==> src/rtl/master_spi_shift_datapath.sv <==
// SPI master shift datapath (mode 0). It generates SCLK, CS_n and MOSI, captures MISO, and flags the end of a word to the FSM.
// Define MASTER_SPI_LSB_FIRST_EN to shift LSB first. By default the word is shifted MSB first.

module master_spi_shift_datapath_checker (
  input logic clk_c,
  input logic reset_r,
  input logic sclk,
  input logic cs_n,
  input logic mosi,
  input logic transmittedAllBitsFlag
);

  property pSclkLowWhenDeselected;
    @(posedge clk_c) disable iff (!reset_r) cs_n |-> !sclk;
  endproperty

  property pMosiLowWhenDeselected;
    @(posedge clk_c) disable iff (!reset_r) cs_n |-> !mosi;
  endproperty

  property pFlagSingleCycle;
    @(posedge clk_c) disable iff (!reset_r) transmittedAllBitsFlag |=> !transmittedAllBitsFlag;
  endproperty

  aSclkLowWhenDeselected: assert property (pSclkLowWhenDeselected);
  aMosiLowWhenDeselected: assert property (pMosiLowWhenDeselected);
  aFlagSingleCycle:       assert property (pFlagSingleCycle);

endmodule

module master_spi_shift_datapath #(
  parameter int DATA_WIDTH = 8,
  parameter int CLK_DIV    = 2
) (
  input  logic                  clk_c,
  input  logic                  reset_r,
  input  logic                  writeInputDataFlag,
  input  logic                  peripheralEN,
  input  logic [DATA_WIDTH-1:0] txData,
  input  logic                  miso,
  output logic                  sclk,
  output logic                  cs_n,
  output logic                  mosi,
  output logic [DATA_WIDTH-1:0] rxData,
  output logic                  transmittedAllBitsFlag
);

  localparam int DIV_W = (CLK_DIV > 1) ? $clog2(CLK_DIV) : 1;
  localparam int CNT_W = $clog2(DATA_WIDTH + 1);
  localparam logic [DIV_W-1:0] DIV_LAST = DIV_W'(CLK_DIV - 1);
  localparam logic [CNT_W-1:0] BIT_LAST = CNT_W'(DATA_WIDTH - 1);

  typedef enum logic [1:0] {
    IDLE  = 2'd0,
    SHIFT = 2'd1,
    DONE  = 2'd2
  } state_t;

  state_t                  state;
  logic [DATA_WIDTH-1:0]   txShift;
  logic [DATA_WIDTH-1:0]   rxShift;
  logic [DIV_W-1:0]        divCnt;
  logic [CNT_W-1:0]        bitCnt;
  logic [DATA_WIDTH-1:0]   txShifted;
  logic [DATA_WIDTH-1:0]   rxShifted;
  logic                    txBit;

`ifdef MASTER_SPI_LSB_FIRST_EN
  assign txShifted = {1'b0, txShift[DATA_WIDTH-1:1]};
  assign rxShifted = {miso, rxShift[DATA_WIDTH-1:1]};
  assign txBit     = txShift[0];
`else
  assign txShifted = {txShift[DATA_WIDTH-2:0], 1'b0};
  assign rxShifted = {rxShift[DATA_WIDTH-2:0], miso};
  assign txBit     = txShift[DATA_WIDTH-1];
`endif

  // MOSI is held low whenever the slave is deselected.
  assign mosi = cs_n ? 1'b0 : txBit;

  // Transfer sequencing: load, SCLK generation, shifting and the end-of-word pulse.
  always_ff @(posedge clk_c) begin
    if (!reset_r) begin
      state                  <= IDLE;
      sclk                   <= 1'b0;
      cs_n                   <= 1'b1;
      rxData                 <= {DATA_WIDTH{1'b0}};
      transmittedAllBitsFlag <= 1'b0;
      txShift                <= {DATA_WIDTH{1'b0}};
      rxShift                <= {DATA_WIDTH{1'b0}};
      divCnt                 <= {DIV_W{1'b0}};
      bitCnt                 <= {CNT_W{1'b0}};
    end else begin
      transmittedAllBitsFlag <= 1'b0;
      case (state)
        IDLE: begin
          sclk <= 1'b0;
          cs_n <= 1'b1;
          if (peripheralEN) begin
            state  <= SHIFT;
            cs_n   <= 1'b0;
            divCnt <= {DIV_W{1'b0}};
            bitCnt <= {CNT_W{1'b0}};
          end else if (writeInputDataFlag) begin
            txShift <= txData;
          end
        end
        SHIFT: begin
          if (!peripheralEN) begin
            state <= IDLE;
            cs_n  <= 1'b1;
            sclk  <= 1'b0;
          end else if (divCnt == DIV_LAST) begin
            divCnt <= {DIV_W{1'b0}};
            sclk   <= ~sclk;
            if (!sclk) begin
              rxShift <= rxShifted;
            end else begin
              // Falling edge: present the next bit and count the completed one.
              txShift <= txShifted;
              bitCnt  <= bitCnt + CNT_W'(1);
              if (bitCnt == BIT_LAST) begin
                state                  <= DONE;
                rxData                 <= rxShift;
                transmittedAllBitsFlag <= 1'b1;
              end
            end
          end else begin
            divCnt <= divCnt + DIV_W'(1);
          end
        end
        DONE: begin
          sclk <= 1'b0;
          if (!peripheralEN) begin
            state <= IDLE;
            cs_n  <= 1'b1;
          end
        end
        default: begin
          state <= IDLE;
          sclk  <= 1'b0;
          cs_n  <= 1'b1;
        end
      endcase
    end
  end

  master_spi_shift_datapath_checker uChecker (
    .clk_c                  (clk_c),
    .reset_r                (reset_r),
    .sclk                   (sclk),
    .cs_n                   (cs_n),
    .mosi                   (mosi),
    .transmittedAllBitsFlag (transmittedAllBitsFlag)
  );

endmodule

==> config.mk <==
export PLATFORM = ihp-sg13g2
export DESIGN_NAME = master_spi_shift_datapath
export DESIGN_NICKNAME = d
export VERILOG_FILES = /design/src/rtl/master_spi_shift_datapath.sv
export SDC_FILE = /design/constraint.sdc
export NUM_CORES = 1
export LEC_CHECK = 0
export ABC_AREA = 1
export BUFFER_PORTS_ARGS = -buffer_cell sg13g2_buf_4
export CORE_ASPECT_RATIO = 1.25
export CORE_MARGIN = 35
export CORE_UTILIZATION = 40
export CTS_CLUSTER_SIZE = 7
export DETAILED_ROUTE_END_ITERATION = 12
export SYNTH_ARGS = -nofsm -noshare
export SYNTH_HDL_FRONTEND = slang
export SYNTH_SLANG_ARGS = --single-unit
==> constraint.sdc <==
create_clock -name clk_c -period 1.3 [get_ports clk_c]
set_input_delay 0.26 -clock clk_c [delete_from_list [all_inputs] [get_ports clk_c]]
set_output_delay 0.26 -clock clk_c [all_outputs]
set_load 0.1 [all_outputs]
==> ihp-sg13g2_excerpts/config.mk <==
# Excerpt of ihp-sg13g2/config.mk
# The design's config.mk overrides what is set with ?=.
export DONT_USE_CELLS += \
sg13g2_lgcp_1 \
sg13g2_sighold \
sg13g2_slgcp_1 \
sg13g2_dfrbp_2
export CORE_MARGIN ?= 17.5
export PLACE_DENSITY ?= 0.65
export MIN_ROUTING_LAYER    ?= Metal2
export MAX_ROUTING_LAYER    ?= Metal5
==> ihp-sg13g2_excerpts/tech.lef <==
# Excerpt of ihp-sg13g2/lef/sg13g2_tech.lef
LAYER Metal1
  TYPE ROUTING ;
  DIRECTION HORIZONTAL ;
  PITCH 0.42 ;
  WIDTH 0.16 ;
END Metal1
LAYER Metal2
  TYPE ROUTING ;
  DIRECTION VERTICAL ;
  PITCH 0.48 ;
  WIDTH 0.20 ;
END Metal2
LAYER Metal3
  TYPE ROUTING ;
  DIRECTION HORIZONTAL ;
  PITCH 0.42 ;
  WIDTH 0.20 ;
END Metal3
LAYER Metal4
  TYPE ROUTING ;
  DIRECTION VERTICAL ;
  PITCH 0.48 ;
  WIDTH 0.20 ;
END Metal4
LAYER Metal5
  TYPE ROUTING ;
  DIRECTION HORIZONTAL ;
  PITCH 0.42 ;
  WIDTH 0.20 ;
END Metal5
# Excerpt of ihp-sg13g2/lef/sg13g2_stdcell.lef
SITE CoreSite
  CLASS CORE ;
  SIZE 0.48 BY 3.78 ;
END CoreSite
==> ihp-sg13g2_excerpts/setRC.tcl <==
# Excerpt of ihp-sg13g2/setRC.tcl
# kohm/um and pF/um, for estimates until the routed wires are extracted.
set_layer_rc -layer Metal2 -resistance 2.53519E-03 -capacitance 1.69121E-04
set_layer_rc -layer Metal3 -resistance 1.54329E-03 -capacitance 1.82832E-04
set_layer_rc -layer Metal4 -resistance 6.31424E-04 -capacitance 1.66454E-04
set_layer_rc -layer Metal5 -resistance 6.84051E-04 -capacitance 8.57431E-05
set_wire_rc -signal -resistance 2.07259E-03 -capacitance 1.73072E-04
set_wire_rc -clock -resistance 2.48603E-03 -capacitance 1.44812E-04
==> ihp-sg13g2_excerpts/cells.lib <==
/* An excerpt, not the whole library; the values are those that the flow read. Cells: for some kinds
   of gate, the type with the most total area after synthesis (run 1). Some cells of the worst setup
   path after layout (run 1) are included. Delay tables are given for some arcs of that path, cut to
   the rows and columns near its slews and loads. Of an arc's conditions, only those that set its
   delay on the path are kept. Further tables are examples, with their first few index points only.
   Everything else is left out. */
/* ihp-sg13g2/lib/sg13g2_stdcell_typ_1p20V_25C.lib */
library (sg13g2_stdcell_typ_1p20V_25C) {
  delay_model : table_lookup;
  capacitive_load_unit (1,pf);
  leakage_power_unit : "1pW";
  time_unit : "1ns";
  voltage_unit : "1V";
  input_threshold_pct_fall : 50;
  input_threshold_pct_rise : 50;
  nom_temperature : 25;
  nom_voltage : 1.2;
  output_threshold_pct_fall : 50;
  output_threshold_pct_rise : 50;
  slew_lower_threshold_pct_fall : 20;
  slew_lower_threshold_pct_rise : 20;
  slew_upper_threshold_pct_fall : 80;
  slew_upper_threshold_pct_rise : 80;
  operating_conditions (sg13g2_stdcell_typ_1p20V_25C) {
    process : 1;
    temperature : 25;
    voltage : 1.2;
  }
  lu_table_template (TIMING_DELAY_7x7ds1) {
    variable_1 : input_net_transition;
    variable_2 : total_output_net_capacitance;
  }
  power_lut_template (passive_POWER_7x1ds1) {
    variable_1 : input_transition_time;
  }
  cell (sg13g2_a21oi_1) {
    area : 9.072;
    cell_leakage_power : 114.477;
    pin (Y) {
      direction : "output";
      function : "!((A1*A2)+B1)";
      max_capacitance : 0.3;
      timing () {
        related_pin : "B1";
        timing_sense : negative_unate;
        timing_type : combinational;
        when : "(A1 * !A2)";
        cell_rise (TIMING_DELAY_7x7ds1) {
          index_1 ("0.0186, 0.0966, 0.174");
          index_2 ("0.001, 0.0234");
          values ( \
            "0.0442518, 0.177882", \
            "0.0714742, 0.213119", \
            "0.0880628, 0.246723" \
          );
        }
      }
    }
    pin (A1) {
      direction : "input";
      capacitance : 0.00301392;
      rise_capacitance : 0.00298592;
      fall_capacitance : 0.00304192;
    }
    pin (A2) {
      direction : "input";
      capacitance : 0.00304949;
      rise_capacitance : 0.00309582;
      fall_capacitance : 0.00300316;
    }
    pin (B1) {
      direction : "input";
      capacitance : 0.00287829;
      rise_capacitance : 0.0029488;
      fall_capacitance : 0.00280779;
    }
  }
  cell (sg13g2_buf_1) {
    area : 7.2576;
    pin (X) {
      direction : "output";
      function : "A";
      max_capacitance : 0.3;
      timing () {
        related_pin : "A";
        timing_sense : positive_unate;
        timing_type : combinational;
        cell_rise (TIMING_DELAY_7x7ds1) {
          index_1 ("0.0186, 0.0966, 0.174, 0.3294");
          index_2 ("0.001, 0.0234, 0.039");
          values ( \
            "0.0497009, 0.115315, 0.158891", \
            "0.0829743, 0.149228, 0.192875", \
            "0.103788, 0.170779, 0.214343", \
            "0.132908, 0.202704, 0.246186" \
          );
        }
      }
    }
    pin (A) {
      direction : "input";
      capacitance : 0.00226339;
      rise_capacitance : 0.00229273;
      fall_capacitance : 0.00223405;
    }
  }
  cell (sg13g2_dfrbpq_1) {
    area : 48.9888;
    cell_leakage_power : 510.516;
    pin (Q) {
      direction : "output";
      function : "IQ";
      max_capacitance : 0.3;
      timing () {
        related_pin : "CLK";
        timing_sense : non_unate;
        timing_type : rising_edge;
        cell_rise (TIMING_DELAY_7x7ds1) {
          index_1 ("0.0186, 0.0966");
          index_2 ("0.0234, 0.039");
          values ( \
            "0.221556, 0.264872", \
            "0.259702, 0.303134" \
          );
        }
      }
    }
    pin (CLK) {
      direction : "input";
      capacitance : 0.00276968;
      rise_capacitance : 0.00296935;
      fall_capacitance : 0.00253673;
      internal_power () {
        rise_power (passive_POWER_7x1ds1) {
          index_1 ("0.0186, 0.0966");
          values ( \
            "0.0110468, 0.0106605" \
          );
        }
      }
    }
    pin (D) {
      direction : "input";
      capacitance : 0.00141962;
      rise_capacitance : 0.00140953;
      fall_capacitance : 0.00142972;
    }
    pin (RESET_B) {
      direction : "input";
      capacitance : 0.00508666;
      rise_capacitance : 0.00509659;
      fall_capacitance : 0.00507838;
    }
    ff (IQ,IQN) {
      clear : "RESET_B'";
      clocked_on : "CLK";
      next_state : "D";
    }
  }
  cell (sg13g2_inv_4) {
    area : 10.8864;
    pin (Y) {
      direction : "output";
      function : "!(A)";
      max_capacitance : 1.2;
      timing () {
        related_pin : "A";
        timing_sense : negative_unate;
        timing_type : combinational;
        cell_fall (TIMING_DELAY_7x7ds1) {
          index_1 ("0.0966, 0.174");
          index_2 ("0.001, 0.0936");
          values ( \
            "0.0319803, 0.117677", \
            "0.0399339, 0.151627" \
          );
        }
      }
    }
    pin (A) {
      direction : "input";
      capacitance : 0.0112211;
      rise_capacitance : 0.0114223;
      fall_capacitance : 0.0110198;
    }
  }
  cell (sg13g2_nand2_2) {
    area : 10.8864;
    pin (Y) {
      direction : "output";
      function : "!(A*B)";
      max_capacitance : 0.6;
      timing () {
        related_pin : "A";
        timing_sense : negative_unate;
        timing_type : combinational;
        cell_rise (TIMING_DELAY_7x7ds1) {
          index_1 ("0.0186, 0.0966");
          index_2 ("0.001, 0.0468");
          values ( \
            "0.0204448, 0.0866931", \
            "0.0389719, 0.129352" \
          );
        }
      }
    }
    pin (A) {
      direction : "input";
      capacitance : 0.00559162;
      rise_capacitance : 0.00568422;
      fall_capacitance : 0.00549903;
    }
    pin (B) {
      direction : "input";
      capacitance : 0.00571313;
      rise_capacitance : 0.00595231;
      fall_capacitance : 0.00547395;
    }
  }
  cell (sg13g2_nor2_1) {
    area : 7.2576;
    cell_leakage_power : 82.9235;
    pin (Y) {
      direction : "output";
      function : "!(A+B)";
      max_capacitance : 0.3;
    }
    pin (A) {
      direction : "input";
      capacitance : 0.00304068;
      rise_capacitance : 0.00301218;
      fall_capacitance : 0.00306918;
    }
    pin (B) {
      direction : "input";
      capacitance : 0.00291906;
      rise_capacitance : 0.00299277;
      fall_capacitance : 0.00284534;
    }
  }
  cell (sg13g2_nor2b_1) {
    area : 9.072;
    pin (Y) {
      direction : "output";
      function : "!(A+!B_N)";
      max_capacitance : 0.3;
      timing () {
        related_pin : "A";
        timing_sense : negative_unate;
        timing_type : combinational;
        cell_fall (TIMING_DELAY_7x7ds1) {
          index_1 ("0.0966, 0.174, 0.3294");
          index_2 ("0.001, 0.0234, 0.039");
          values ( \
            "0.0430792, 0.119788, 0.157283", \
            "0.0544813, 0.15415, 0.198173", \
            "0.0687593, 0.205549, 0.262289" \
          );
        }
      }
    }
    pin (A) {
      direction : "input";
      capacitance : 0.00292348;
      rise_capacitance : 0.00299738;
      fall_capacitance : 0.00284958;
    }
    pin (B_N) {
      direction : "input";
      capacitance : 0.00226593;
      rise_capacitance : 0.00229613;
      fall_capacitance : 0.00223574;
    }
  }
}
# Yosys cells after proc, flatten, opt, wreduce, memory -nomap -nowiden
# Cells that the tools add are included.
# Widths: inputs -> output; s select.
[totals] reg_bits=34 latchBits=0 romBits=0 input_bits=13 mem_count=0 ram_bits=0
[op_classes] n_eq_ne=14 reduce_logical=11 n_shift=0 n_mul=0 addsub=2 n_bitwise=1 muxes=27 div=0 magnitude_cmp=0
[ops] op="$mux 8" count=5
[ops] op="$reduce_and 5->1" count=4
[ops] op="$mux 4" count=4
[ops] op="$ne 2x2->1 const B" count=8
[ops] op="$pmux 8 s2" count=1
[ops] op="$mux 2" count=6
[ops] op="$ne 3x3->1 const B" count=3
[ops] op="$pmux 4 s2" count=1
[ops] op="$mux 1" count=7
[ops] op="$pmux 2 s3" count=1
[ops] op="$reduce_and 3->1" count=2
[ops] op="$reduce_and 6->1" count=1
[ops] op="$add 4x1->4 const B" count=1
[ops] op="$eq 4x3->1 const B" count=1
[ops] op="$pmux 1 s2" count=2
[ops] op="$reduce_and 4->1" count=1
[ops] op="$eq 2x1->1 const B" count=1
[ops] op="$eq 2x2->1 const B" count=1
[ops] op="$logic_not 2->1" count=1
[ops] op="$reduce_bool 2->1" count=1
[ops] op="$reduce_or 2->1" count=1
[ops] op="$add 1x1->1 const B" count=1
[ops] op="$not 1->1" count=1

# Longest topological paths before layout
# Gate-level depths: netlist (run 1).
[depth] depth_word=6 depth_mapped=9

# Worst setup path before layout (run 1)
# Ideal clock, no wire load.
[synth_timing] kind="reg-to-output" start="register cs_n" end="output port mosi" path_stages_with_launch=2 slack_ps=-74 t_arrival_ps=1114 path_buffers=0 required_ps=1040 path_cell_list="dfrbpq_1 -> nor2_1"
[synth_via] elab_chain_cells=1
[synth_rtl] item="start, declared" line_no="42" text="output logic cs_n,"
[synth_rtl] item="start signal, assigned" line_no="86" text="cs_n <= 1'b1;"
[synth_rtl] item="start signal, assigned" line_no="98" text="cs_n <= 1'b1;"
[synth_rtl] item="start signal, assigned" line_no="101" text="cs_n <= 1'b0;"
[synth_rtl] item="$mux 1" line_no="79" text="assign mosi = cs_n ? 1'b0 : txBit;"
[synth_rtl] item="end, declared" line_no="43" text="output logic mosi,"
# Every way passes these cells.

# Worst setup path in the final report (run 1)
[layout_timing] start="register state[1]" end="register txShift[1]"
[layout_via] elab_chain_cells=3 word_cells_on_any_way=10
[layout_rtl] item="start, declared" line_no="59" text="state_t state;"
[layout_rtl] item="start signal, assigned" line_no="84" text="state <= IDLE;"
[layout_rtl] item="start signal, assigned" line_no="100" text="state <= SHIFT;"
[layout_rtl] item="start signal, assigned" line_no="110" text="state <= IDLE;"
[layout_rtl] item="$eq 2x1->1 / $logic_not 2->1 (equally long branches)" line_no="95" text="case (state)"
[layout_rtl] item="$ne 2x2->1 (no source line) / $reduce_bool 2->1 (equally long branches)"
[layout_rtl] item="$reduce_and 6->1 (no source line)"
[layout_rtl] item="end signal, assigned" line_no="89" text="txShift <= {DATA_WIDTH{1'b0}};"
[layout_rtl] item="end signal, assigned" line_no="105" text="txShift <= txData;"
[layout_rtl] item="end signal, assigned" line_no="120" text="txShift <= txShifted;"
[layout_rtl] item="end, declared" line_no="60" text="logic [DATA_WIDTH-1:0] txShift;"
# Parallel ways exist; a longest one is shown, timed or not.
# A chain may end at the register's enable or synchronous reset.

# The excerpt's cells in the synthesized netlist (run 1)
[synth_cell_usage] lib_cell="dfrbpq_1" count=34 total_area_um2=1665.6
[synth_cell_usage] lib_cell="nor2_1" count=46 total_area_um2=333.8
[synth_cell_usage] lib_cell="a21oi_1" count=21 total_area_um2=190.5
[synth_cell_usage] lib_cell="nor2b_1" count=11 total_area_um2=99.8
[synth_cell_usage] lib_cell="nand2_2" count=4 total_area_um2=43.5
[synth_cell_usage] lib_cell="inv_4" count=3 total_area_um2=32.7
[synth_cell_usage] lib_cell="buf_1" count=4 total_area_um2=29.0
[synth_cell_usage] lib_cell="types not in the excerpt (16)" count=73 total_area_um2=636.9
[synth_cell_usage] lib_cell="total" count=196 total_area_um2=3031.9

# Slew, load and delay along the final worst setup path (run 1)
# Loads are pin plus wire capacitance. Wire resistance can move a delay away from a plain table lookup.
[layout_path_start] kind="reg-to-reg" launch_clk_at_ns=0.2189
[layout_arcs] lib_cell="dfrbpq_1" pins="CLK -> Q" edge_in_out="rise -> rise" wire_delay_in_ns=0.0000 input_transition_ns=0.0392 load_cap_pF=0.0372 cell_delay_ns=0.2696 out_arrival_ns=0.4885
[layout_arcs] lib_cell="inv_4" pins="A -> Y" edge_in_out="rise -> fall" wire_delay_in_ns=0.0008 input_transition_ns=0.1560 load_cap_pF=0.0110 cell_delay_ns=0.0495 out_arrival_ns=0.5388
[layout_arcs] lib_cell="nand2_2" pins="A -> Y" edge_in_out="fall -> rise" wire_delay_in_ns=0.0001 input_transition_ns=0.0350 load_cap_pF=0.0100 cell_delay_ns=0.0383 out_arrival_ns=0.5772
[layout_arcs] lib_cell="buf_1" pins="A -> X" edge_in_out="rise -> rise" wire_delay_in_ns=0.0001 input_transition_ns=0.0476 load_cap_pF=0.0342 cell_delay_ns=0.1578 out_arrival_ns=0.7351
[layout_arcs] lib_cell="buf_1" pins="A -> X" edge_in_out="rise -> rise" wire_delay_in_ns=0.0009 input_transition_ns=0.1451 load_cap_pF=0.0351 cell_delay_ns=0.1950 out_arrival_ns=0.9310
[layout_arcs] lib_cell="nor2b_1" pins="A -> Y" edge_in_out="rise -> fall" wire_delay_in_ns=0.0007 input_transition_ns=0.1489 load_cap_pF=0.0045 cell_delay_ns=0.0653 out_arrival_ns=0.9970
[layout_arcs] lib_cell="a21oi_1" pins="B1 -> Y" edge_in_out="fall -> rise" wire_delay_in_ns=0.0000 input_transition_ns=0.0439 load_cap_pF=0.0044 cell_delay_ns=0.0738 out_arrival_ns=1.0708
[layout_arcs] lib_cell="nor2b_1" pins="B_N -> Y" edge_in_out="rise -> rise" wire_delay_in_ns=0.0000 input_transition_ns=0.0694 load_cap_pF=0.0038 cell_delay_ns=0.1099 out_arrival_ns=1.1808
[layout_arcs] lib_cell="nor3_1" pins="C -> Y" edge_in_out="rise -> fall" wire_delay_in_ns=0.0000 input_transition_ns=0.0716 load_cap_pF=0.0017 cell_delay_ns=0.0420 out_arrival_ns=1.2228
[layout_capture] t_arrival_ns=1.2228 required_ns=1.4045 slack_ns=0.1817

==> impl_results.md, run 1 <==
* RSZ-0062 raised after global routing: no
* Status: complete, no violations
* Cells after synthesis at 196
* Initial antenna violation count at 0
* Proportion of power drawn by the clock network at 24.7%
* Drt via density at 4.77
* Ports at 25
* Die Span Y at 167 microns
* Clock Skew at 0.00505 ns
* Leak pwr at 235 nW
* Slowest cell on the critical path: dfrbpq_1
* Hold crit path type: input pin to register
* Diodes inserted at 0
* Root buffer cell: buf_4
* Layout area overhead at 25.9%
* Initial DRC Count at 72
* Cell Area, Placed at 0.00365 sq mm
* Filler cell count at 444
* Worst path buffer plus inverter count at 3
* Peak Freq at about 890 MHz
* Gr ovfl total at 0
* WL final at roughly 5300 microns
* Synth warn at 1
* Placed cells at 260
* CTS resizes at 0
* Post-route setup slack at 0.182 ns
* Cell family with most CP delay: buffers and inverters
* Minimum clock period at 1.12 ns
* Detail Placement HPWL at 4200 microns
* Ratio of cells with drive above 1 in the final layout at 17.1%
* Critical path type: register to register
* Hold Fails Final Rpt at 0
* Hold_ws at roughly 0.21 ns
* Mapped cell area at 0.00303 sq mm
* Total GRT Usage at 3.14%
* Switching Share at 16.2%
* Clock sink count at 34
* Clock latency on the worst-skew pair at 0.22 ns
* Antenna viol nets, final at 0
* Rows at 25
* Tap Count at 0
* H-tree levels at 3
* Seq/Total Area, Yosys at 54.9%
* Combinational power share at 6.2%
* Post-synth top cells: 46 x nor2_1, 34 x dfrbpq_1, 21 x a21oi_1
* Ys flop type: dfrbpq_1
* Clk slew on worst S/H paths at 0.04 ns
* Worst slew margin at approximately 93%
* Starting Density at 41.3%
* Synth cell types at 23
* DRT Metal2 WL at around 3100 microns
* Syn avg cell area at 15.5 sq um
* Nets at 284
* Psw at 0.342 mW
* GPL Wtd Cong at ~0.48
* Crit path capture type: register
* Postcts setup bufs at 0
* Reg power frac at between 60% and 70%
* Vias in the first global route at roughly 1,400
* Startpoint types: register
* Period utilisation layout at 86.0%
* Internal at 1.77 mW
* Worst EP required at roughly 1.4 ns
* Via Count at 1,311
* Max-fanout violation count at 0
* Core area at 0.00735 sq mm
* I/O Buffers at 24
* Endpoints failing setup at 0
* Total chip power at 2.11 mW
* Top routing layer in use: Metal4
* Dpl ws at 0.122 ns
* Largest stage delay, worst path at approximately 0.27 ns
* Post-synth top area share at 54.9%
* Pre-antenna DRT Iters at 3
* Num CTS Buffers at 9
* Arrival time worst endpoint at 1.22 ns
* Metal4 WL at between 30 and 40 microns
* CTS tree: built
* DR WL Metal3 at ~2100 microns
* Max Buffers Root-to-Sink at 2
* PD cells at around 550 mW/mm^2
* Non-Filler Instances at 275
* Drt drc at 0
* Core Util, Final at about half
* CP cell instances: inv_4 -> nand2_2 -> buf_1 -> buf_1 -> nor2b_1 -> a21oi_1 -> nor2b_1 -> nor3_1
* Largest area contributor in the netlist: dfrbpq_1
* Ranking of synthesized cells by area: dfrbpq_1 55%, nor2_1 11%, a21oi_1 6.3%
* Max FO, Critical Path at 8
* Fin area at 0.00382 sq mm
* Final setup TNS at 0 ns
* Die width at 148 microns
* Die ar. at 0.0247 sq mm
* Final slew viol count at 0
* Hold_buf cts at 0
* First-pass GRT wire length at 8570 microns
* Largest net degree at the start of global routing at 9
* Maximum vdd drop at around 0.0042 V
* Most numerous cell in the Yosys netlist: nor2_1
* Worst-Margin Slew at 0.183 ns
* Max-Cap Viols at 0
* Synth Register Bits at 34
* Drt wl/cell at 19.3 microns
area by class of cell:
type                       instances  area [sq um]  area share, %
clock buffer                       9           131           3.42
tie                               34           247           6.47
sequential                        34          1670           43.7
clock inverter                     6          32.7          0.856
multi-input combinational        140          1200           31.4
timing repair buffer              37           445           11.7
inverter                          15          98.0           2.57
state kept, by name, summed over array words and instances (netlist names):
register,count
state,2
divCnt,1
sclk,1
cs_n,1
bitCnt,4
rxData,8
transmittedAllBitsFlag,1
txShift,8
rxShift,8
power by group through the flow:
stage | logic, mW | registers (mW) | clock network, mW
floorplan | 0.0806 | 1.48 | 0
global placement | 0.130 | 1.47 | 0
detailed placement | 0.132 | 1.47 | 0
CTS | 0.132 | 1.46 | 0.540
global route | 0.149 | 1.46 | 0.586
finish | 0.131 | 1.46 | 0.522
layout by cell type, fill, tap and decap left out, types with 2 or more instances in the layout:
| master | n |
|---|---|
| buf_4 | 33 |
| o21ai_1 | 2 |
| nand2_2 | 4 |
| nand2_1 | 17 |
| nand2b_1 | 7 |
| tiehi | 34 |
| a21oi_1 | 21 |
| nor2b_1 | 11 |
| nand3_1 | 7 |
| nor2_1 | 45 |
| nor2_2 | 3 |
| inv_4 | 3 |
| inv_1 | 18 |
| nor3_1 | 17 |
| dfrbpq_1 | 34 |
| buf_1 | 12 |
logic make-up (layout without fill, tap and decap cells):
family / count (synthesis) / count (layout) / synth area share, %
flops: 34 / 34 / 54.9
other cells: 1 / 34 / 0.239
compound gates: 25 / 25 / 7.78
buf+inv: 21 / 67 / 5.45
simple gates: 115 / 115 / 31.6
path summary, 6_finish.rpt:
kind	startpoint	end	slack (ns)	cells after the start
hold reg to reg	txShift[4]	txShift[4]	0.29	2
setup / recovery	state[1]	txShift[1]	0.18	8
hold / removal	reset_r	cs_n	0.21	2
setup reg to reg	state[1]	txShift[1]	0.18	8
layer usage:
metal   vias to the layer above  global-route usage [%]
Metal1                      778                       -
Metal2                      527                    8.63
Metal3                        6                    4.35
Metal4                        0                       0
Metal5                        -                       0
No activity file was read; power rests on OpenSTA's default activity.
==> inputs of run 2 (changes only) <==
CELL_PAD_IN_SITES_DETAIL_PLACEMENT = 2   (was not set)
CELL_PAD_IN_SITES_GLOBAL_PLACEMENT = 2   (was not set)
PLACE_DENSITY_LB_ADDON = 0.1   (was not set)
clock period = 1.43 ns   (was 1.3 ns; I/O delays follow)
==> run 2 against run 1 <==
  * Register-to-register slack improved by 0.09 ns
  * Routed wire length is 14% higher
  * Power down 8.7%
  * Final cell count shrank 0.73%
  * Count of clock-buffer cells in the layout unchanged
  * Critical path depth did not move
  * Clock skew increased by 0.0013 ns
  * Flip-flop and latch count is the same
  * Worst hold slack better by 0.021 ns
  * Clock power decreased by 8.0%
  * First-iteration DRC count down 44%
  * Critical endpoint is now rxShift[3]
  * Highest routed layer unchanged
==> impl_results.md, run 2 (synthesis gave the netlist of run 1 again) <==
* Clock latency on the worst-skew pair at 0.23 ns (about the same)
* Drt drc at 0 (unchanged)
* Root buffer cell: buf_4
* Switching Share at 16.6% (+0.40 points)
* Worst R2R End: rxShift[3]
* Starting Density at 41.3% (unchanged)
* GPL Wtd Cong at 0.475 (-1.0%)
* Core area at 0.00735 sq mm (unchanged)
* Minimum clock period at 1.16 ns (+0.0371 ns)
* Rows at 25 (unchanged)
* Largest stage delay, worst path at 0.26 ns (about the same)
* CTS resizes at 0 (unchanged)
* RSZ-0062 raised after global routing: no
* Total chip power at 1.93 mW (-8.7%)
* R2R cell count at 8 (unchanged)
* Most common cell on crit path: inv_4
* Max-Cap Viols at 0 (unchanged)
* Reg2reg setup slack at 0.27 ns (+0.09 ns)
* Initial antenna violation count at 0 (unchanged)
* Crit path capture type: register
* PD cells at 507 mW/mm^2 (-8.3%)
* Most frequent cells in the layout: 46 x nor2_1, 34 x dfrbpq_1, 34 x tiehi
* Internal at 1.61 mW (-9.1%)
* Arrival time worst endpoint at 1.26 ns (+0.04 ns)
* First-pass GRT wire length at 10,100 microns (+17%)
* Num CTS Buffers at 9 (unchanged)
* Layout area overhead at 25.3%
* Startpoint types: register
* Ratio of cells with drive above 1 in the final layout at 17.2% (+0.13 points)
* Hold crit path type: input pin to register
* Psw at 0.320 mW (-6.4%)
* Slowest cell on the critical path: dfrbpq_1
* Combinational power share at 6.3% (about the same)
* Leak pwr at 229 nW (-2.8%)
* Metal4 WL at 11 microns (-72%)
* Pre-antenna DRT Iters at 4 (+1)
* Top Registers: rxData: 8 flops, rxShift: 8 flops, txShift: 8 flops
* Max-fanout violation count at 0 (unchanged)
* Gr ovfl total at 0 (unchanged)
* Die width at 148 microns (unchanged)
* Critical path type: register to register
* Max Buffers Root-to-Sink at 2 (unchanged)
* Peak Freq at 866 MHz (-3.2%)
* Total GRT Usage at 3.63% (+0.49 points)
* Reg power frac at 68.7% (-0.3 points)
* Hold Fails Final Rpt at 0 (unchanged)
* Clock Skew at 0.00635 ns (+0.00130 ns)
* DR WL Metal3 at 2190 microns (+2.0%)
* Drt wl/cell at 22.3 microns (+15%)
* Clk slew on worst S/H paths at 0.04 ns (about the same)
* Period utilisation layout at 80.8% (-5.2 points)
* Initial DRC Count at 40 (-44%)
* Vias in the first global route at 1,517 (+12%)
* Die Span Y at 167 microns (unchanged)
* Nets at 282 (-0.70%)
* Proportion of power drawn by the clock network at 24.9% (+0.2 points)
* Die ar. at 0.0247 sq mm (unchanged)
* Worst min-delay path startpoint: reset_r
* Core Util, Final at 51.7% (-0.22 points)
* Ports at 25 (unchanged)
* Hold depth at 2 (unchanged)
* Hold_ws at 0.230 ns (+0.0213 ns)
* Endpoints failing setup at 0 (unchanged)
* Top routing layer in use: Metal4
* Commonest non-fill, non-tap cell in the layout: nor2_1
* Diodes inserted at 0 (unchanged)
* R2R Path Start: state[0]
* Final setup TNS at 0 ns (unchanged)
* Status: complete, no violations
* WL final at 6080 microns (+14%)
* Worst slew margin at 91.0% (-1.7 points)
* Via Count at 1,339 (+2.1%)
* Max FO, Critical Path at 8 (unchanged)
* CP cell instances: inv_4 -> nor2_2 -> nand2_2 -> nor3_2 -> buf_1 -> inv_4 -> nor2_1 -> nor3_1
* Maximum vdd drop at 0.00666 V (+58%)
* Hold_buf cts at 0 (unchanged)
* Tap Count at 0 (unchanged)
* CTS tree: built
* I/O Buffers at 24 (unchanged)
* Worst EP required at 1.54 ns (+0.14 ns)
* Drt via density at 4.90 (+2.9%)
* Hold EP: cs_n
* DRT Metal2 WL at 3880 microns (+24%)
* Postcts setup bufs at 0 (unchanged)
* Antenna viol nets, final at 0 (unchanged)
* Final slew viol count at 0 (unchanged)
* Detail Placement HPWL at 4850 microns (+15%)
* H-tree levels at 3 (unchanged)
* Largest net degree at the start of global routing at 9 (unchanged)
* Clock sink count at 34 (unchanged)
* Worst-Margin Slew at 0.226 ns (+0.0429 ns)
run 2: cell count changes in the layout (fill, tap and decap cells not counted):
cell,before,now
nor2_1,45,46
nor2_2,3,2
buf_2,1,2
buf_1,12,9
run 2: cell type report:
class,instances,area [sq um]
clock buffers,9,131
clock inverters,6,32.7
fillers,498,3550
inverters,15,98.0
multi-input cells,140,1190
flip-flops and latches,34,1670
tie cells,34,247
repair buffers,35,432
run 2: worst max path at each step:
stage            startpoint          to
4_1_cts            state[0]  rxShift[3]
3_5_place_dp   peripheralEN   rxData[0]
3_3_place_gp   peripheralEN   rxData[6]
2_1_floorplan          cs_n        mosi
5_1_grt            state[0]  rxShift[3]
6_report           state[0]  rxShift[3]
run 2: power groups by stage:
stage / Clock (mW) / Combinational, mW / Sequential [mW]
2_1_floorplan: 0 / 0.0729 / 1.34
3_3_place_gp: 0 / 0.119 / 1.34
3_5_place_dp: 0 / 0.122 / 1.34
4_1_cts: 0.501 / 0.123 / 1.32
5_1_grt: 0.539 / 0.139 / 1.32
6_report: 0.480 / 0.122 / 1.32
run 2: worst max-delay path: cells and delay by family, from the launching register on:
family / cells / cell delay [ns]
AND/OR/NAND/NOR: 5 / 0.41
buffers and inverters: 3 / 0.36
flip-flops: 1 / 0.26
run 2: routing by layer:
| metal | track usage [%] | vias up |
|---|---|---|
| Metal5 | 0 | - |
| Metal4 | 0 | 0 |
| Metal3 | 4.71 | 2 |
| Metal2 | 10.4 | 559 |
| Metal1 | - | 778 |
run 2: metrics by stage:
stage	area (sq um)	cells	setup WS [ns]
CTS	3800	273	0.248
detailed placement	3640	258	0.211
finish	3800	273	0.275
global route	3800	273	0.158
global placement	3640	258	0.249
floorplan	3270	229	0.0297
==> inputs of run 3 (changes only) <==
CORE_UTILIZATION = 37   (was 40)
clock period = 1.1 ns   (was 1.43 ns; I/O delays follow)
==> run 3 against run 2 <==
  * Clock power grew 32%
  * Sequential share of layout area shrank 1.3 points
  * Utilization shrank 2.2 points
  * Maximum frequency grew 14%
  * Largest cell class unchanged
==> impl_results.md, run 3 (synthesis gave the netlist of run 1 again) <==
* Status: complete, no violations
* Worst R2R End: rxData[6]
* Max Buffers Root-to-Sink at 2 (unchanged)
* Hold crit path type: input pin to register
* Filler cell count at 540 (+8.4%)
* Period utilisation layout at 92.5% (+12 points)
* Diodes inserted at 0 (unchanged)
* Commonest non-fill, non-tap cell in the layout: nor2_1
* Worst-Margin Slew at 0.205 ns (-0.0214 ns)
* Largest stage delay, worst path at 0.22 ns (-0.04 ns)
* Max-Cap Viols at 0 (unchanged)
* Most frequent cells in the layout: 43 x nor2_1, 35 x buf_4, 34 x tiehi
* CTS tree: built
* Rows at 26 (+4.0%)
* Initial DRC Count at 79 (+98%)
* Cell family with most CP delay: simple AND/OR/NAND/NOR gates
* Switching Share at 17.0% (+0.41 points)
* R2R Path Start: state[1]
* Core area at 0.00793 sq mm (+7.9%)
* Worst EP required at 1.20 ns (-0.34 ns)
* Clock Skew at 0.00737 ns (+0.00103 ns)
* Reg2reg setup slack at 0.08 ns (-0.19 ns)
* Pre-antenna DRT Iters at 4 (unchanged)
* Die Span Y at 171 microns (+2.3%)
* Initial antenna violation count at 0 (unchanged)
* Root buffer cell: buf_4
* Metal4 WL at 51 microns (+360%)
* Die width at 151 microns (+2.1%)
* Vias in the first global route at 1,569 (+3.4%)
* Max FO, Critical Path at 8 (unchanged)
* Die ar. at 0.0258 sq mm (+4.5%)
* Hold EP: cs_n
* Proportion of power drawn by the clock network at 25.1% (+0.2 points)
* Largest net degree at the start of global routing at 9 (unchanged)
* Total GRT Usage at 3.71% (+0.072 points)
* Ratio of cells with drive above 1 in the final layout at 20.5% (+3.3 points)
* Starting Density at 38.3% (-3.0 points)
* Startpoint types: register
* Detail Placement HPWL at 5100 microns (+5.2%)
* Final slew viol count at 0 (unchanged)
* Drt via density at 5.12 (+4.3%)
* Nets at 292 (+3.5%)
* Max-fanout violation count at 0 (unchanged)
* R2R cell count at 9 (+1)
* Drt wl/cell at 23.0 microns (+3.5%)
* Leak pwr at 258 nW (+13%)
* Worst min-delay path startpoint: reset_r
* Cell Area, Placed at 0.00372 sq mm (+2.2%)
* CP cell instances: inv_4 -> nand2_2 -> nor2_2 -> nand3b_1 -> buf_4 -> buf_4 -> nand2b_1 -> nand2_1 -> nor2_2
* Drt drc at 0 (unchanged)
* Combinational power share at 6.6% (+0.3 points)
* Ports at 25 (unchanged)
* Via Count at 1,448 (+8.1%)
* Peak Freq at 982 MHz (+14%)
* H-tree levels at 3 (unchanged)
* Antenna viol nets, final at 0 (unchanged)
* Placed cells at 264 (+2.3%)
* Psw at 0.430 mW (+34%)
* WL final at 6520 microns (+7.3%)
* Clock sink count at 34 (unchanged)
* GPL Wtd Cong at 0.488 (+2.6%)
* Slowest cell on the critical path: dfrbpq_2
* Gr ovfl total at 0 (unchanged)
* Clk slew on worst S/H paths at 0.05 ns (about the same)
* Non-Filler Instances at 283 (+3.7%)
* Maximum vdd drop at 0.00361 V (-46%)
* Critical path type: register to register
* First-pass GRT wire length at 10,300 microns (+2.9%)
* Worst slew margin at 91.8% (+0.85 points)
* Layout area overhead at 29.4%
* Clock latency on the worst-skew pair at 0.23 ns (about the same)
* DRT Metal2 WL at 3940 microns (+1.6%)
* Crit path capture type: register
* Core Util, Final at 49.5% (-2.2 points)
* PD cells at 643 mW/mm^2 (+27%)
* Reg power frac at 68.2% (-0.5 points)
* Top Registers: rxData: 8 flops, rxShift: 8 flops, txShift: 8 flops
* Arrival time worst endpoint at 1.12 ns (-0.14 ns)
* Hold depth at 2 (unchanged)
* DR WL Metal3 at 2530 microns (+16%)
* Minimum clock period at 1.02 ns (-0.137 ns)
* Fin area at 0.00392 sq mm (+3.3%)
* Internal at 2.09 mW (+30%)
* Hold Fails Final Rpt at 0 (unchanged)
* Hold_buf cts at 0 (unchanged)
* Num CTS Buffers at 9 (unchanged)
* Tap Count at 0 (unchanged)
* Worst path buffer plus inverter count at 3 (unchanged)
* I/O Buffers at 24 (unchanged)
* Endpoints failing setup at 0 (unchanged)
==> run 3: worst max path at each step <==
stage                       from         end  slack [ns]  cells after the start
floorplan                   cs_n        mosi        0.04                      1
global placement        state[0]  rxShift[6]        0.08                      7
detailed placement  peripheralEN   rxData[6]       0.002                      9
CTS                     state[0]   rxData[6]    0.000005                      8
global route            state[0]  rxShift[6]       -0.01                      7
finish                  state[1]   rxData[6]        0.08                      9
==> run 3: power groups by stage <==
stage / sequential (mW) / clock (mW) / combinational (mW)
4_1_cts: 1.72 / 0.660 / 0.166
2_1_floorplan: 1.74 / 0 / 0.0952
3_3_place_gp: 1.74 / 0 / 0.161
3_5_place_dp: 1.74 / 0 / 0.166
6_report: 1.72 / 0.634 / 0.167
5_1_grt: 1.72 / 0.716 / 0.190
==> run 3: metal layers <==
| metal | share of wire [%] | global-route usage (%) |
|---|---|---|
| Metal4 | 0.78 | 0 |
| Metal2 | 60 | 10.0 |
| Metal3 | 39 | 5.27 |
| Metal5 | 0 | 0 |
==> run 3: final cells by class <==
cell class                 instances  area [sq um]  share of cell area, %
clock buffer                       9           131                   3.33
clock inverter                     6          32.7                  0.832
inverter                          15          98.0                   2.50
multi-input combinational        140          1210                   30.8
sequential                        34          1670                   42.6
tie                               34           247                   6.29
timing repair buffer              45           537                   13.7
==> run 3: repair_timing <==
| item | CTS | global route |
|---|---|---|
| setup buffers | 0 | 4 |
| resized for setup | 0 | 5 |
| setup endpoints to repair | 0 | 15 |
==> run 3: through the flow <==
step           hold WS [ns]  setup TNS (ns)  setup WS (ns)  power [mW]
2_1_floorplan         0.268               0         0.0446        1.84
4_1_cts               0.160               0     0.00000544        2.55
6_report              0.169               0         0.0821        2.52
5_1_grt               0.151         -0.0202        -0.0115        2.63
3_3_place_gp          0.282               0         0.0776        1.90
3_5_place_dp          0.287               0        0.00168        1.91
==> run 3: worst register-to-register path: cells and delay by family, from the launching register on <==
family                 cells  stage delay (ns)
AND/OR/NAND/NOR            6             0.44
buffers and inverters      3             0.24
flip-flops                 1             0.22
